## config.mk

```make
export PLATFORM = asap7
export DESIGN_NAME = alu_arbiter
export DESIGN_NICKNAME = d
export VERILOG_FILES = /design/src/rtl/alu_pkg.sv /design/src/rtl/alu_core.sv /design/src/rtl/alu_arbiter.sv
export SDC_FILE = /design/constraint.sdc
export NUM_CORES = 1
export LEC_CHECK = 0
export BUFFER_PORTS_ARGS = -buffer_cell BUFx2_ASAP7_75t_R
export CORE_ASPECT_RATIO = 0.6
export CORE_MARGIN = 1.2
export CORE_UTILIZATION = 35
export CORNER = TC
export CTS_CLUSTER_DIAMETER = 20
export DETAILED_ROUTE_END_ITERATION = 8
export PLACE_DENSITY = 0.56
export RECOVER_POWER = 50
export SLEW_MARGIN = 25
export SYNTH_ARGS = -nofsm -noshare
export SYNTH_HDL_FRONTEND = slang
export SYNTH_SLANG_ARGS = --single-unit
```

## constraint.sdc

```tcl
# times in ps, capacitances in fF
create_clock -name Clk -period 455 [get_ports Clk]
set_clock_uncertainty 20 [all_clocks]
set_input_delay 0 -clock Clk [delete_from_list [all_inputs] [get_ports Clk]]
set_output_delay 0 -clock Clk [all_outputs]
set_load 3 [all_outputs]
```

## src/rtl/alu_pkg.sv

```systemverilog
// alu_pkg: shared widths, function-select codes and FSM states for the arbitrated ALU
package alu_pkg;
  localparam int OP_W = 4;
  localparam int RES_W = 8;
  localparam logic [1:0] FSEL_ADD = 2'b00;
  localparam logic [1:0] FSEL_SUB = 2'b01;
  localparam logic [1:0] FSEL_MUL = 2'b10;
  localparam logic [1:0] FSEL_XOR = 2'b11;
  typedef enum logic [1:0] {IDLE, EXEC, RESP} state_t;
endpackage

```

## src/rtl/alu_core.sv

```systemverilog
// alu_core: registered 4-bit ALU (add, sub, mul, xor) with an 8-bit result and one cycle of latency
module alu_core
  import alu_pkg::*;
(
  input  logic             Clk,
  input  logic             Rst,
  input  logic [OP_W-1:0]  A,
  input  logic [OP_W-1:0]  B,
  input  logic [1:0]       Fsel,
  output logic [RES_W-1:0] Y
);
  logic [RES_W-1:0] a_x, b_x;
  assign a_x = RES_W'(A);
  assign b_x = RES_W'(B);
  always_ff @(posedge Clk)
    if (Rst) Y <= '0;
    else Y <= Fsel == FSEL_ADD ? a_x + b_x :
              Fsel == FSEL_SUB ? a_x - b_x :
              Fsel == FSEL_MUL ? a_x * b_x : a_x ^ b_x;
endmodule

```

## src/rtl/alu_arbiter.sv

```systemverilog
// alu_arbiter: round-robin arbiter sharing one registered ALU among N_REQ requesters
// Define ALU_ARB_FIXED_PRI_EN for fixed lowest-index-wins priority instead of round-robin.
module alu_arbiter
  import alu_pkg::*;
#(
  parameter int N_REQ = 4,
  parameter int ID_W = $clog2(N_REQ)
) (
  input  logic                  Clk,
  input  logic                  Rst,
  input  logic [N_REQ-1:0]      Req,
  input  logic [4*N_REQ-1:0]    A_in,
  input  logic [4*N_REQ-1:0]    B_in,
  input  logic [2*N_REQ-1:0]    Fsel_in,
  output logic [N_REQ-1:0]      Gnt,
  output logic                  Busy,
  output logic                  Res_Valid,
  output logic [ID_W-1:0]       Res_Id,
  output logic [RES_W-1:0]      O
);
  state_t state;
  logic [ID_W-1:0] win, id;
  logic [OP_W-1:0] a_q, b_q;
  logic [1:0] f_q;
`ifdef ALU_ARB_FIXED_PRI_EN
  always_comb begin
    win = '0;
    for (int k = N_REQ - 1; k >= 0; k--)
      if (Req[k]) win = ID_W'(k);
  end
`else
  logic [ID_W-1:0] rr;
  // scan downwards so the candidate closest to rr is the last (winning) assignment
  always_comb begin
    win = '0;
    for (int k = N_REQ - 1; k >= 0; k--)
      if (Req[(int'(rr) + k) % N_REQ]) win = ID_W'((int'(rr) + k) % N_REQ);
  end
  always_ff @(posedge Clk)
    if (Rst) rr <= '0;
    else if (state == IDLE && |Req) rr <= int'(win) == N_REQ - 1 ? '0 : win + 1'b1;
`endif
  always_ff @(posedge Clk) begin
    if (Rst) begin
      state <= IDLE;
      Gnt <= '0;
      Busy <= 1'b0;
      Res_Valid <= 1'b0;
      Res_Id <= '0;
      id <= '0;
      a_q <= '0;
      b_q <= '0;
      f_q <= '0;
    end else begin
      Gnt <= '0;
      Res_Valid <= 1'b0;
      case (state)
        IDLE: if (|Req) begin
          state <= EXEC;
          id <= win;
          a_q <= A_in[OP_W*win +: OP_W];
          b_q <= B_in[OP_W*win +: OP_W];
          f_q <= Fsel_in[2*win +: 2];
          Gnt <= N_REQ'(1) << win;
          Busy <= 1'b1;
        end
        EXEC: begin
          state <= RESP;
          Res_Valid <= 1'b1;
          Res_Id <= id;
        end
        RESP: begin
          state <= IDLE;
          Busy <= 1'b0;
        end
        default: state <= IDLE;
      endcase
    end
  end
  // operand latches only move on a grant, so O holds between responses
  alu_core u_core (
    .Clk(Clk),
    .Rst(Rst),
    .A(a_q),
    .B(b_q),
    .Fsel(f_q),
    .Y(O)
  );
endmodule

```

======== After elaboration in Yosys (flattened, before gate mapping) ========
Index checks and enable logic that the tools add are counted.
cells by class
  $add $sub $neg .......................... 6
  multiply operators ...................... 1
  $lt $le $gt $ge ......................... 4
  equality and inequality tests ........... 6
  shifts and indexed selects .............. 4
  multiplexer cells ....................... 24
  bitwise operators ....................... 6
  reductions and logical operators ........ 11
operator list
  operator                                                              count
  16-bit by 5-bit indexed part select with 4-bit output                 2
  8-bit two-way mux                                                     3
  3-bit by 4-bit < comparator with 1-bit output, second input constant  3
  2-bit two-way mux                                                     6
  1-bit two-way mux                                                     9
  1-bit binary-select mux with 2-bit select                             4
  4-bit by 4-bit multiplier with 8-bit output                           1
  8-bit by 4-bit indexed part select with 2-bit output                  1
  2-bit by 1-bit == test with 1-bit output, second input constant       3
  2-bit OR reduction                                                    3
  4-bit by 4-bit adder with 5-bit output                                1
  4-bit by 4-bit subtractor with 5-bit output                           1
  2-bit by 1-bit adder with 2-bit output, second input constant         2
  2-bit adder, second input constant                                    2
  2-bit == test, second input constant                                  2
  2-bit logical NOT                                                     2
  2-bit one-hot mux with 2 select lines                                 1
  2-bit AND reduction                                                   2
  4-bit OR reduction                                                    1
  1-bit by 2-bit left shift with 4-bit output, first input constant     1
  4-bit XOR                                                             1
  1-bit bitwise AND, first input constant                               3
  2-bit by 3-bit < comparator with 1-bit output, second input constant  1
  3-bit OR reduction                                                    1
  other kinds (5)                                                       6
word-level totals
  flip-flop bits (word level) ............. 32
  input bits .............................. 46
  output and inout bits ................... 16
  word-level logic and storage cells ...... 73

======== Logic depth before layout (Yosys ltp) ========
Gate-level depths: netlist of the first run.
  depth after elaboration ................. 12
  gate-level depth with buffers ........... 11
  mapped depth without buffers ............ 10

======== Modules after synthesis ========
From an unflattened synthesis of the first run, not the netlist that was laid out.
unflattened totals
  cell total of the unflattened synthesis .. 331
  area, all modules ....................... 38.841 sq um
by module, submodules not included
  module       times used  cells an instance  area an instance (sq um)  seq. area each (sq um)
  alu_arbiter  1           172                20.908                    6.998
  alu_core     1           159                17.933                    2.333

======== Worst setup path before layout of the first run ========
OpenSTA, ideal clock, no wires.
  path kind ............................... reg-to-reg
  start ................................... register a_q[2]
  end ..................................... register u_core.Y[4]
  setup time .............................. 17.1 ps
  data arrival time ....................... 432.0 ps
  required time ........................... 417.9 ps
  setup slack ............................. -14.1 ps
  cell stages (with the launch flop) ...... 12
  path buffers ............................ 1
  clock period less this slack ............ 469.1 ps
  path through ............................ DFFHQNx1 > BUFx6f > OR2x2 > XNOR2x2 > XOR2x2 > FAx1 > INVx1 > FAx1 > XNOR2x2 > XNOR2x2 > AO21x1 > AND2x2
on the way
  cells in the longest elaborated chain, start to end .. 4
  elaborated cells on any way between the ends .. 6
  those cells by class .................... add/sub: 2; mul: 1; mux: 3
RTL lines
  element                                      RTL line           text
  start, declared                              alu_arbiter.sv:23  logic [OP_W-1:0] a_q, b_q;
  start signal, assigned                       alu_arbiter.sv:61  a_q <= A_in[OP_W*win +: OP_W];
  4-bit by 4-bit multiplier with 8-bit output  alu_core.sv:19     Fsel == FSEL_MUL ? a_x * b_x : a_x ^ b_x;
  8-bit two-way mux                            alu_core.sv:19
  8-bit two-way mux                            alu_core.sv:18     Fsel == FSEL_SUB ? a_x - b_x :
  8-bit two-way mux *                          alu_core.sv:17     else Y <= Fsel == FSEL_ADD ? a_x + b_x :
  end signal, assigned                         alu_core.sv:17
  end, declared                                alu_core.sv:10     output logic [RES_W-1:0] Y
Every way passes the cells marked *; elsewhere a longest branch is shown, timed or not.
A chain may end at the register's enable or synchronous reset.

======== Worst setup path in the final report of the first run ========
  start ................................... register b_q[3]
  end ..................................... register u_core.Y[4]
on the way
  cells in the longest elaborated chain, start to end .. 4
  elaborated cells on any way between the ends .. 6
  those cells by class .................... add/sub: 2; mul: 1; mux: 3
RTL lines
  element                                      RTL line           text
  start, declared                              alu_arbiter.sv:23
  start signal, assigned                       alu_arbiter.sv:62  b_q <= B_in[OP_W*win +: OP_W];
  4-bit by 4-bit multiplier with 8-bit output  alu_core.sv:19
  8-bit two-way mux                            alu_core.sv:19
  8-bit two-way mux                            alu_core.sv:18
  8-bit two-way mux *                          alu_core.sv:17
Marked as above.

==> impl_metrics.sql, run 1 <==
INSERT INTO impl_metrics (metric_group, metric, value, unit) VALUES
('run_status', 'run_status', 'completed', ''),
('power', 'p_leak', '0.0402', 'µW'),
('die', 'boundaryPins', '62', ''),
('yosys', 'dominantRegCellSynth', 'DFFHQNx1_ASAP7_75t_R', ''),
('yosys', 'yosysWarnings', '1', ''),
('detailed_routing', 'detail_route.drc_violations', '0', ''),
('yosys', 'seq_area_frac_synth', '0.267', ''),
('place', 'buffer_ports.inserted', '61', ''),
('timing', 'worstMarginPinSlew', '176', 'ps'),
('critical_path', 'critical_path_arrival', '450', 'ps'),
('yosys', 'async_flop_share', '0', ''),
('clock_network', 'insertion_delay', '55', 'ps'),
('yosys', 'synth_fa_ha_area_frac', '0.0694', ''),
('die', 'core_outline_area', '96.8', 'µm²'),
('critical_path', 'cp-end-kind', 'register', ''),
('timing', 'setup_violations', '0', ''),
('finish', 'final_nets', '457', ''),
('place', 'finalWeightedCongestion', '0.538', ''),
('yosys', 'main_combinational_cell_family_by_area_after_synthesis', 'compound AO/OA/AOI/OAI gates', ''),
('clock_network', 'clkSlewWorstSetupHoldPaths', '22', 'ps'),
('global_route', 'gr-total-overflow', '0', ''),
('critical_path', 'critical-path-max-stage-delay', '69', 'ps'),
('detailed_routing', 'drt-wirelength-per-cell', '1.74', 'µm'),
('clock_network', 'tritoncts', 'built', ''),
('timing', 'post-route-min-period', '426', 'ps'),
('clock_network', 'post_cts_resized', '0', ''),
('global_route', 'grt_use_total', '0.0646', ''),
('yosys', 'post_synth.cell_area_avg', '0.119', 'µm²'),
('die', 'floorplan.initialDensity', '0.361', ''),
('critical_path', 'crit_path_top_delay_cell', 'FAx1_ASAP7_75t_R', ''),
('timing', 'share_of_the_cycle_needed_by_the_critical_path_after_routing', '0.937', ''),
('min_path', 'min_path_type', 'primary input to register', ''),
('detailed_routing', 'wl_m3', '304', 'µm'),
('power', 'power.ir.vdd_worst', '0.00199', 'V'),
('critical_path', 'worst-setup-path-type', 'register to register', ''),
('global_route', 'grt_max_degree', '26', ''),
('clock_network', 'cts_hold_buffers', '54', ''),
('die', 'design.die.area', '155', 'µm²'),
('detailed_routing', 'ant_nets', '0', ''),
('die', 'die_height', '10.1', 'µm'),
('clock_network', 'clock_sinks', '32', ''),
('yosys', 'synthesis.instances', '292', ''),
('detailed_routing', 'dr.first_iter.drc_count', '46', ''),
('clock_network', 'tritoncts.num_buffers', '5', ''),
('power', 'cellPowerDensity', '7350', 'nW/µm²'),
('yosys', 'yosysTopAreaCell', 'DFFHQNx1_ASAP7_75t_R', ''),
('yosys', 'synth-compound-area-share', '0.289', ''),
('yosys', 'commonest_cells_in_the_netlist', 'INVx1_ASAP7_75t_R, AO21x1_ASAP7_75t_R, DFFHQNx1_ASAP7_75t_R, OA211x2_ASAP7_75t_R', ''),
('global_route', 'via_count_of_the_first_global_routing_pass', '2674', ''),
('timing', 'finalMaxSlewViolations', '0', ''),
('critical_path', 'timing.critical_path.cells', 'OR2x2, XNOR2x2, XOR2x2, FAx1, INVx1, FAx1, XNOR2x2, XNOR2x2, AO21x1, AND2x2', ''),
('detailed_routing', 'm2Wirelength', '377', 'µm'),
('critical_path', 'cp_max_fo', '5', ''),
('critical_path', 'critical_path.most_common_cell', 'XNOR2x2_ASAP7_75t_R', ''),
('critical_path', 'setup.worst_path.start_class', 'register', ''),
('yosys', 'synthSimpleGateAreaFrac', '0.197', ''),
('clock_network', 'clock_tree.buffer_depth', '2', ''),
('clock_network', 'clockRootBuffer', 'BUFx4_ASAP7_75t_R', ''),
('yosys', 'synthesis.nets', '346', ''),
('yosys', 'synth.most_common_cell', 'INVx1_ASAP7_75t_R', ''),
('finish', 'antenna_cells_inserted', '0', ''),
('die', 'rows', '28', ''),
('yosys', 'syn_area', '34.9', 'µm²'),
('detailed_routing', 'drt_pass1_iterations', '4', ''),
('timing', 'timing.slew.headroom', '0.449', ''),
('detailed_routing', 'route.m4.wl', '100', 'µm'),
('finish', 'layout-drive-gt1-share', '0.530', ''),
('yosys', 'synth_cell_type_count', '38', ''),
('finish', 'final_design_area_no_fill', '44.8', 'µm²'),
('timing', 'grt_setup_unrepaired', 'no', ''),
('clock_network', 'postCtsSetupBuffers', '0', '');
cell type report:
cell class	instances	area (µm²)
flip-flops and latches	32	9.33
well taps	56	1.63
fillers	523	51.9
inverters	49	2.16
clock inverters	1	0.0729
multi-input cells	192	21.8
repair buffers	123	9.08
clock buffers	7	0.744
cells by family (layout without fill, tap and decap cells):
kind of cell | Yosys count | in the layout
DFF | 32 | 32
xor gates and xnor gates | 15 | 15
AOI/OAI and AO/OA | 88 | 88
buffers and inverters | 68 | 180
adders and majority gates | 14 | 14
and+or+nand+nor | 75 | 75
registers in the layout (all words and copies together), names as in the netlist:
signal / count
f_q: 2
rr: 2
Res_Id: 2
u_core.Y: 8
Busy: 1
b_q: 4
state: 2
id: 2
a_q: 4
Res_Valid: 1
Gnt: 4
critical path: cells and delay by family (launching register included):
kind            cells  cell delay (ps)
compound gates      1               18
xor+xnor            4              144
fa+ha+maj           2              111
buf+inv             1               23
flops               1               55
simple gates        2               45
final timing paths:
path | startpoint | end | slack, ps | depth (start not counted)
setup / recovery | b_q[3] | u_core.Y[4] | 29 | 10
hold / removal | Req[1] | rr[0] | 3 | 5
setup reg to reg | b_q[3] | u_core.Y[4] | 29 | 10
hold reg to reg | id[1] | Res_Id[1] | 56 | 2
metal layers:
metal	GRT usage	part of all wire
M2	0.168	0.47
M3	0.0993	0.38
M4	0.0333	0.13
M5	0.0169	0.023
M6	0	0
M7	0	0
report_power, final:
| part | internal, µW | total (µW) | switching, µW | leakage (µW) |
|---|---|---|---|---|
| registers | 104 | 113 | 8.87 | 0.00718 |
| logic | 82.0 | 159 | 76.6 | 0.0321 |
| clock network | 28.7 | 57.7 | 29.0 | 0.000946 |
cell usage in the layout, fill, tap and decap left out, drive strengths merged, types with 2 or more instances in the layout:
| cell | n |
|---|---|
| AO221 | 8 |
| FA | 8 |
| OR2 | 8 |
| XNOR2 | 10 |
| INV | 50 |
| AND4 | 5 |
| AND3 | 12 |
| NOR2 | 12 |
| AO22 | 2 |
| MAJ | 6 |
| AND2 | 14 |
| OA21 | 4 |
| XOR2 | 5 |
| OR4 | 3 |
| DFFHQN | 32 |
| NAND2 | 11 |
| BUF | 130 |
| AO222 | 5 |
| AO21 | 34 |
| OR3 | 9 |
| OA211 | 29 |
through the flow:
| stage | setup WS [ps] | power [µW] | hold slack (ps) | std cells | util |
|---|---|---|---|---|---|
| after global placement | 26.4 | 262 | -4.48 | 398 | 0.414 |
| after global routing | 11.1 | 343 | 3.65 | 460 | 0.463 |
| after CTS | 25.0 | 331 | 2.73 | 460 | 0.463 |
| final | 28.6 | 329 | 2.61 | 460 | 0.463 |
| after floorplan | -7.31 | 238 | -22.8 | 292 | - |
| after detailed placement | 21.6 | 261 | -4.08 | 398 | 0.414 |
Note: power is estimated with default switching activity, not from simulation.
==> run 2, diff against run 1 <==
Settings changed: ABC_AREA from default to 1, CTS_CLUSTER_SIZE from default to 40, PLACE_DENSITY 0.56 to 0.55, SYNTH_HIERARCHICAL from default to 1, SYNTH_MINIMUM_KEEP_SIZE from default to 0.
==> impl_metrics.sql, run 2 <==
INSERT INTO impl_metrics (metric_group, metric, value, unit) VALUES
('run_status', 'run_status', 'completed', ''),
('place', 'finalWeightedCongestion', '0.565', ''),
('critical_path', 'critical_path_arrival', '465', 'ps'),
('yosys', 'syn_area', '44.4', 'µm²'),
('finish', 'layoutNonFillerInstCount', '611', ''),
('yosys', 'seq_area_frac_synth', '0.210', ''),
('finish', 'layout.cells.most_common', 'BUFx2_ASAP7_75t_R', ''),
('timing', 'share_of_the_cycle_needed_by_the_critical_path_after_routing', '0.962', ''),
('finish', 'finalCoreUtilization', '0.479', ''),
('global_route', 'grt_use_total', '0.0659', ''),
('detailed_routing', 'm2Wirelength', '474', 'µm'),
('place', 'dp_worst_setup_slack', '29.0', 'ps'),
('yosys', 'flip_flop_and_latch_count_after_synthesis', '32', ''),
('global_route', 'global_route_wire_length_before_repair', '1600', 'µm'),
('yosys', 'yosysWarnings', '33', ''),
('finish', 'layout_common_cells', 'BUFx2_ASAP7_75t_R, INVx1_ASAP7_75t_R, NAND2x1_ASAP7_75t_R, OAI21x1_ASAP7_75t_R, AOI21x1_ASAP7_75t_R', ''),
('die', 'rows', '31', ''),
('yosys', 'synthesis.instances', '391', ''),
('min_path', 'min_path_type', 'primary input to register', ''),
('place', 'dp.final_hpwl', '827', 'µm'),
('yosys', 'synth_xor_area_frac', '0.0368', ''),
('clock_network', 'h-tree-depth', '2', ''),
('min_path', 'min_delay_path_depth', '5', ''),
('clock_network', 'insertion_delay', '56', 'ps'),
('detailed_routing', 'ant_nets', '0', ''),
('finish', 'register_bank_with_the_most_flops', 'u_core/Y', ''),
('timing', 'post-route-min-period', '438', 'ps'),
('clock_network', 'clockRootBuffer', 'BUFx4_ASAP7_75t_R', ''),
('die', 'core_outline_area', '121', 'µm²'),
('clock_network', 'post_cts_resized', '0', ''),
('power', 'fin_total_pwr', '773', 'µW'),
('timing', 'timing.slew.headroom', '0.637', ''),
('global_route', 'via_count_of_the_first_global_routing_pass', '3395', ''),
('yosys', 'post_synth.cell_area_avg', '0.114', 'µm²'),
('clock_network', 'clock_tree.buffer_depth', '2', ''),
('finish', 'regArea', '9.33', 'µm²'),
('critical_path', 'cp-end-kind', 'register', ''),
('run', 'drv_cap', '0', ''),
('yosys', 'commonest_cells_in_the_netlist', 'INVx1_ASAP7_75t_R, NAND2x1_ASAP7_75t_R, OAI21x1_ASAP7_75t_R, AOI21x1_ASAP7_75t_R, DFFHQNx1_ASAP7_75t_R', ''),
('timing', 'postLayoutSetupSlackWorst', '17.3', 'ps'),
('global_route', 'gr-total-overflow', '0', ''),
('power', 'power.ir.vdd_worst', '0.00335', 'V'),
('yosys', 'netlist.area_leader.share', '0.210', ''),
('timing', 'setup-tns-final', '0', 'ps'),
('clock_network', 'clock_sinks', '32', ''),
('timing', 'setup_violations', '0', ''),
('place', 'placedCellCount', '510', ''),
('die', 'boundaryPins', '62', ''),
('critical_path', 'setup.worst_path.start_class', 'register', ''),
('finish', 'final_nets', '601', ''),
('critical_path', 'timing.reg2reg.setup_slack', '17', 'ps'),
('detailed_routing', 'vias_per_std_cell', '5.99', ''),
('finish', 'layout-drive-gt1-share', '0.446', ''),
('detailed_routing', 'route.m4.wl', '108', 'µm'),
('yosys', 'synth.most_common_cell', 'INVx1_ASAP7_75t_R', ''),
('yosys', 'synthesis.nets', '444', ''),
('detailed_routing', 'drt_pass1_iterations', '4', ''),
('finish', 'antenna_cells_inserted', '0', ''),
('clock_network', 'clkSlewWorstSetupHoldPaths', '23', 'ps'),
('detailed_routing', 'drt-wirelength-per-cell', '1.60', 'µm'),
('power', 'p_leak', '0.0508', 'µW'),
('clock_network', 'tritoncts', 'built', ''),
('timing', 'finalMaxSlewViolations', '0', ''),
('finish', 'number_of_flip_flops_under_the_largest_register_name', '8', ''),
('critical_path', 'worst_r2r_endpoint', 'b_q[1]', ''),
('timing', 'timing.fmax', '2280', 'MHz'),
('yosys', 'async_flop_share', '0', ''),
('place', 'buffer_ports.inserted', '61', ''),
('critical_path', 'timing.rr.start', 'rr[0]', ''),
('yosys', 'synth_fa_ha_area_frac', '0.0322', ''),
('detailed_routing', 'wl_m3', '369', 'µm'),
('detailed_routing', 'routed_wirelength', '979', 'µm'),
('critical_path', 'cp_max_fo', '11', ''),
('critical_path', 'rr_worst_depth', '15', ''),
('die', 'die_w', '16.9', 'µm'),
('timing', 'grt_setup_unrepaired', 'no', ''),
('timing', 'worstMarginPinSlew', '116', 'ps'),
('yosys', 'synth-compound-area-share', '0.292', ''),
('yosys', 'yosysTopAreaCell', 'DFFHQNx1_ASAP7_75t_R', ''),
('finish', 'layout.filler_cells', '668', ''),
('yosys', 'synthSimpleGateAreaFrac', '0.311', ''),
('min_path', 'min-delay-start', 'Rst', ''),
('die', 'design.die.area', '188', 'µm²'),
('critical_path', 'data_required_time_at_the_worst_endpoint', '482', 'ps'),
('detailed_routing', 'dr.first_iter.drc_count', '47', ''),
('power', 'cellPowerDensity', '13300', 'nW/µm²'),
('yosys', 'synth_cell_type_count', '33', ''),
('min_path', 'min_to', 'u_core/Y[5]', ''),
('clock_network', 'tritoncts.num_buffers', '5', ''),
('detailed_routing', 'detail_route.drc_violations', '0', ''),
('finish', 'multiInputGateArea', '29.8', 'µm²'),
('finish', 'synth_to_final_area_change', '30.7', '%'),
('critical_path', 'worst-setup-path-type', 'register to register', ''),
('yosys', 'main_combinational_cell_family_by_area_after_synthesis', 'simple AND/OR/NAND/NOR gates', ''),
('die', 'floorplan.initialDensity', '0.366', ''),
('die', 'die_height', '11.1', 'µm'),
('detailed_routing', 'vias', '3657', ''),
('global_route', 'grt_max_degree', '17', ''),
('timing', 'finalHoldViolations', '0', ''),
('yosys', 'post_synth_main_area_contributors', 'DFFHQNx1_ASAP7_75t_R, OAI21x1_ASAP7_75t_R, AOI21x1_ASAP7_75t_R', ''),
('yosys', 'dominantRegCellSynth', 'DFFHQNx1_ASAP7_75t_R', '');
[run 2: cell count changes in the layout (fill, tap and decap cells not counted), sizes merged, moves of 7 or more]
cell and change:
NOR2 +26, BUF +38, OA211 -24, OA21 +9, XNOR2 -9, OR2 -8
NAND2 +41, AND2 +12, AOI21 +33, OAI21 +34, NAND3 +7, INV +36
AO21 -23
[run 2: worst max path at each step]
| stage | startpoint | cells past startpoint | endpoint |
|---|---|---|---|
| finish | rr[0] | 15 | b_q[1] |
| global route | rr[0] | 14 | b_q[1] |
| CTS | rr[0] | 15 | a_q[0] |
| detailed placement | b_q[2] | 14 | u_core/Y[6] |
| global placement | b_q[2] | 14 | u_core/Y[6] |
| floorplan | b_q[1] | 11 | u_core/Y[6] |
[run 2: timing repair]
| item | in CTS | in global routing |
|---|---|---|
| hold buffers | 85 | 0 |
| setup buffers | 0 | 8 |
| endpoints found under the setup margin | 0 | 5 |
| endpoints found under the hold margin | 20 | 0 |
[run 2: kinds of logic (layout without fill, tap and decap cells)]
family                   count (synthesis)  count (layout)
buffers and inverters                   96             254
XOR/XNOR                                10              10
AO/OA/AOI/OAI                          110             110
AND/OR/NAND/NOR                        136             136
flip-flops                              32              32
adder cells (fa/ha/maj)                  7               7
[run 2: critical path, stage by stage, from the launching register on]
cell and delay [ps]:
DFFHQNx1_ASAP7_75t_R 62, BUFx3_ASAP7_75t_R 40, XOR2x1_ASAP7_75t_R 40, INVx1_ASAP7_75t_R 18
NOR2x1_ASAP7_75t_R 15, NOR2x1_ASAP7_75t_R 17, NAND2x2_ASAP7_75t_R 13, AOI21x1_ASAP7_75t_R 27
NOR2x2_ASAP7_75t_R 35, NOR2x2_ASAP7_75t_R 30, AOI21x1_ASAP7_75t_R 13, BUFx2_ASAP7_75t_R 22
NAND3x1_ASAP7_75t_R 14, BUFx2_ASAP7_75t_R 21, BUFx2_ASAP7_75t_R 17, BUFx2_ASAP7_75t_R 16
[run 2: area by class of cell]
class / instances / area share
clock buffer: 7 / 0.0199
clock inverter: 1 / 0.00126
inverter: 85 / 0.0656
multi-input combinational: 263 / 0.514
sequential: 32 / 0.161
tap: 62 / 0.0312
timing repair buffer: 161 / 0.207
[run 2: through the flow]
stage                     hold WS [ps]  area [µm²]
after floorplan                  -25.3        44.4
after global placement            9.25        49.8
after detailed placement          9.09        49.8
after CTS                        0.878        57.2
after global routing              4.41        58.0
final                             1.38        58.0
[run 2: layer usage]
layer | vias to the layer above | GRT usage | part of all wire
M7 | - | 0 | 0
M6 | 0 | 0 | 0
M5 | 0 | 0.0119 | 0.027
M4 | 23 | 0.0299 | 0.11
M3 | 185 | 0.102 | 0.38
M2 | 1924 | 0.180 | 0.48
M1 | 1525 | - | -
[run 2: power breakdown]
part           total (µW)  switching (µW)  internal, µW
sequential            142            12.1           130
clock                83.4            31.7          51.7
combinational         548             319           229
==> run 3, diff against run 2 <==
--- a/config.mk
+++ b/config.mk
@@ -18,2 +18,3 @@
 export RECOVER_POWER = 50
+export SKIP_CTS_REPAIR_TIMING = 1
 export SLEW_MARGIN = 25
==> constraint.sdc (replaced) <==
# times in ps, capacitances in fF
create_clock -name Clk -period 455 [get_ports Clk]
set_clock_uncertainty 20 [all_clocks]
set_input_delay 22.75 -clock Clk [delete_from_list [all_inputs] [get_ports Clk]]
set_output_delay 22.75 -clock Clk [all_outputs]
set_load 3 [all_outputs]
==> impl_metrics.sql, run 3 (synthesis gave the netlist of run 2 again) <==
INSERT INTO impl_metrics (metric_group, metric, value, unit) VALUES
('run_status', 'run_status', 'completed', ''),
('critical_path', 'setup.worst_path.start_class', 'register', ''),
('timing', 'setup_violations', '0', ''),
('detailed_routing', 'dr.first_iter.drc_count', '37', ''),
('finish', 'layout_common_cells', 'BUFx2_ASAP7_75t_R, INVx1_ASAP7_75t_R, NAND2x1_ASAP7_75t_R, OAI21x1_ASAP7_75t_R, AOI21x1_ASAP7_75t_R', ''),
('die', 'rows', '31', ''),
('place', 'dp.final_hpwl', '827', 'µm'),
('global_route', 'grt_use_total', '0.0627', ''),
('min_path', 'min-delay-start', 'B_in[9]', ''),
('global_route', 'gr-total-overflow', '0', ''),
('finish', 'finalCoreUtilization', '0.447', ''),
('power', 'power.ir.vdd_worst', '0.00327', 'V'),
('global_route', 'via_count_of_the_first_global_routing_pass', '2984', ''),
('power', 'p_leak', '0.0457', 'µW'),
('clock_network', 'clockRootBuffer', 'BUFx4_ASAP7_75t_R', ''),
('timing', 'finalHoldViolations', '0', ''),
('critical_path', 'critical_path_arrival', '445', 'ps'),
('finish', 'multiInputGateArea', '29.8', 'µm²'),
('critical_path', 'rr_worst_depth', '14', ''),
('finish', 'layout.cells.most_common', 'BUFx2_ASAP7_75t_R', ''),
('finish', 'layout.filler_cells', '693', ''),
('die', 'floorplan.initialDensity', '0.366', ''),
('power', 'fin_total_pwr', '717', 'µW'),
('die', 'core_outline_area', '121', 'µm²'),
('global_route', 'grt_max_degree', '17', ''),
('critical_path', 'cp-end-kind', 'register', ''),
('timing', 'postLayoutSetupSlackWorst', '32.4', 'ps'),
('timing', 'grt_setup_unrepaired', 'no', ''),
('timing', 'share_of_the_cycle_needed_by_the_critical_path_after_routing', '0.929', ''),
('run', 'drv_cap', '0', ''),
('min_path', 'min_delay_path_depth', '6', ''),
('critical_path', 'worst_r2r_endpoint', 'u_core/Y[6]', ''),
('die', 'die_w', '16.9', 'µm'),
('power', 'cellPowerDensity', '13200', 'nW/µm²'),
('critical_path', 'data_required_time_at_the_worst_endpoint', '478', 'ps'),
('critical_path', 'timing.reg2reg.setup_slack', '32', 'ps'),
('detailed_routing', 'drt-wirelength-per-cell', '1.70', 'µm'),
('die', 'die_height', '11.1', 'µm'),
('detailed_routing', 'vias_per_std_cell', '6.11', ''),
('detailed_routing', 'routed_wirelength', '953', 'µm'),
('detailed_routing', 'vias', '3428', ''),
('detailed_routing', 'm2Wirelength', '467', 'µm'),
('finish', 'final_nets', '551', ''),
('min_path', 'min_path_type', 'primary input to register', ''),
('timing', 'setup-tns-final', '0', 'ps'),
('finish', 'number_of_flip_flops_under_the_largest_register_name', '8', ''),
('timing', 'worstMarginPinSlew', '116', 'ps'),
('detailed_routing', 'route.m4.wl', '110', 'µm'),
('detailed_routing', 'detail_route.drc_violations', '0', ''),
('min_path', 'min_to', 'b_q[1]', ''),
('clock_network', 'clock_sinks', '32', ''),
('timing', 'hold_ws', '1.59', 'ps'),
('critical_path', 'cp_max_fo', '9', ''),
('clock_network', 'tritoncts.num_buffers', '5', ''),
('die', 'boundaryPins', '62', ''),
('critical_path', 'worst-setup-path-type', 'register to register', ''),
('place', 'dp_worst_setup_slack', '29.0', 'ps'),
('detailed_routing', 'wl_m3', '346', 'µm'),
('timing', 'post-route-min-period', '423', 'ps'),
('detailed_routing', 'routed.top_layer', 'M5', ''),
('timing', 'timing.fmax', '2370', 'MHz'),
('finish', 'synth_to_final_area_change', '22.0', '%'),
('finish', 'antenna_cells_inserted', '0', ''),
('finish', 'regArea', '9.33', 'µm²'),
('timing', 'finalMaxSlewViolations', '0', ''),
('clock_network', 'h-tree-depth', '2', ''),
('clock_network', 'tritoncts', 'built', ''),
('place', 'finalWeightedCongestion', '0.565', ''),
('critical_path', 'timing.critical_path.from', 'b_q[2]', ''),
('place', 'buffer_ports.inserted', '61', ''),
('finish', 'register_bank_with_the_most_flops', 'u_core/Y', ''),
('clock_network', 'clock_tree.buffer_depth', '2', ''),
('global_route', 'global_route_wire_length_before_repair', '1490', 'µm'),
('detailed_routing', 'drt_pass1_iterations', '4', ''),
('clock_network', 'insertion_delay', '55', 'ps'),
('clock_network', 'clkSlewWorstSetupHoldPaths', '23', 'ps'),
('die', 'design.die.area', '188', 'µm²'),
('timing', 'timing.slew.headroom', '0.638', ''),
('critical_path', 'timing.rr.start', 'b_q[2]', ''),
('finish', 'layout-drive-gt1-share', '0.391', ''),
('detailed_routing', 'ant_nets', '0', '');
[run 3: layer usage]
metal  track usage  vias up
M6               0        0
M4          0.0347       25
M3          0.0900      176
M7               0        -
M5          0.0115        0
M2           0.173     1801
M1               -     1426
[run 3: power breakdown]
part           total, µW  switching [µW]  leakage (µW)  internal, µW
Combinational        493             307        0.0368           186
Clock               83.3            31.6       0.00170          51.7
Sequential           142            11.9       0.00719           130
[run 3: stage by stage]
step | std cells | cell area (µm²)
final | 561 | 54.2
after global placement | 510 | 49.8
after floorplan | 391 | 44.4
after global routing | 561 | 54.2
after detailed placement | 510 | 49.8
after CTS | 518 | 51.0
[run 3: worst max path at each step]
stage                  endpoint  slack (ps)
floorplan           u_core/Y[6]           6
global placement    u_core/Y[6]          37
detailed placement  u_core/Y[6]          29
CTS                 u_core/Y[6]          31
global route        u_core/Y[6]           9
finish              u_core/Y[6]          32
[run 3: cell type report]
cell class,instances,area share
Sequential cell,32,0.172
Inverter,85,0.0703
Tap cell,62,0.0334
Timing Repair Buffer,111,0.151
Multi-Input combinational cell,263,0.550
Clock buffer,7,0.0213
Clock inverter,1,0.00135
[run 3: critical path, stage by stage, from the launching register on]
cell and delay [ps]:
DFFHQNx1_ASAP7_75t_R 54, INVx2_ASAP7_75t_R 33, NAND2x2_ASAP7_75t_R 20, NOR2x2_ASAP7_75t_R 16, NOR2x1_ASAP7_75t_R 14, XOR2x2_ASAP7_75t_R 36
FAx1_ASAP7_75t_R 55, INVx1_ASAP7_75t_R 27, FAx1_ASAP7_75t_R 43, INVx1_ASAP7_75t_R 24, OAI21x1_ASAP7_75t_R 13, OAI21x1_ASAP7_75t_R 12
AOI21x1_ASAP7_75t_R 15, NAND2x1_ASAP7_75t_R 12, AOI21x1_ASAP7_75t_R 12
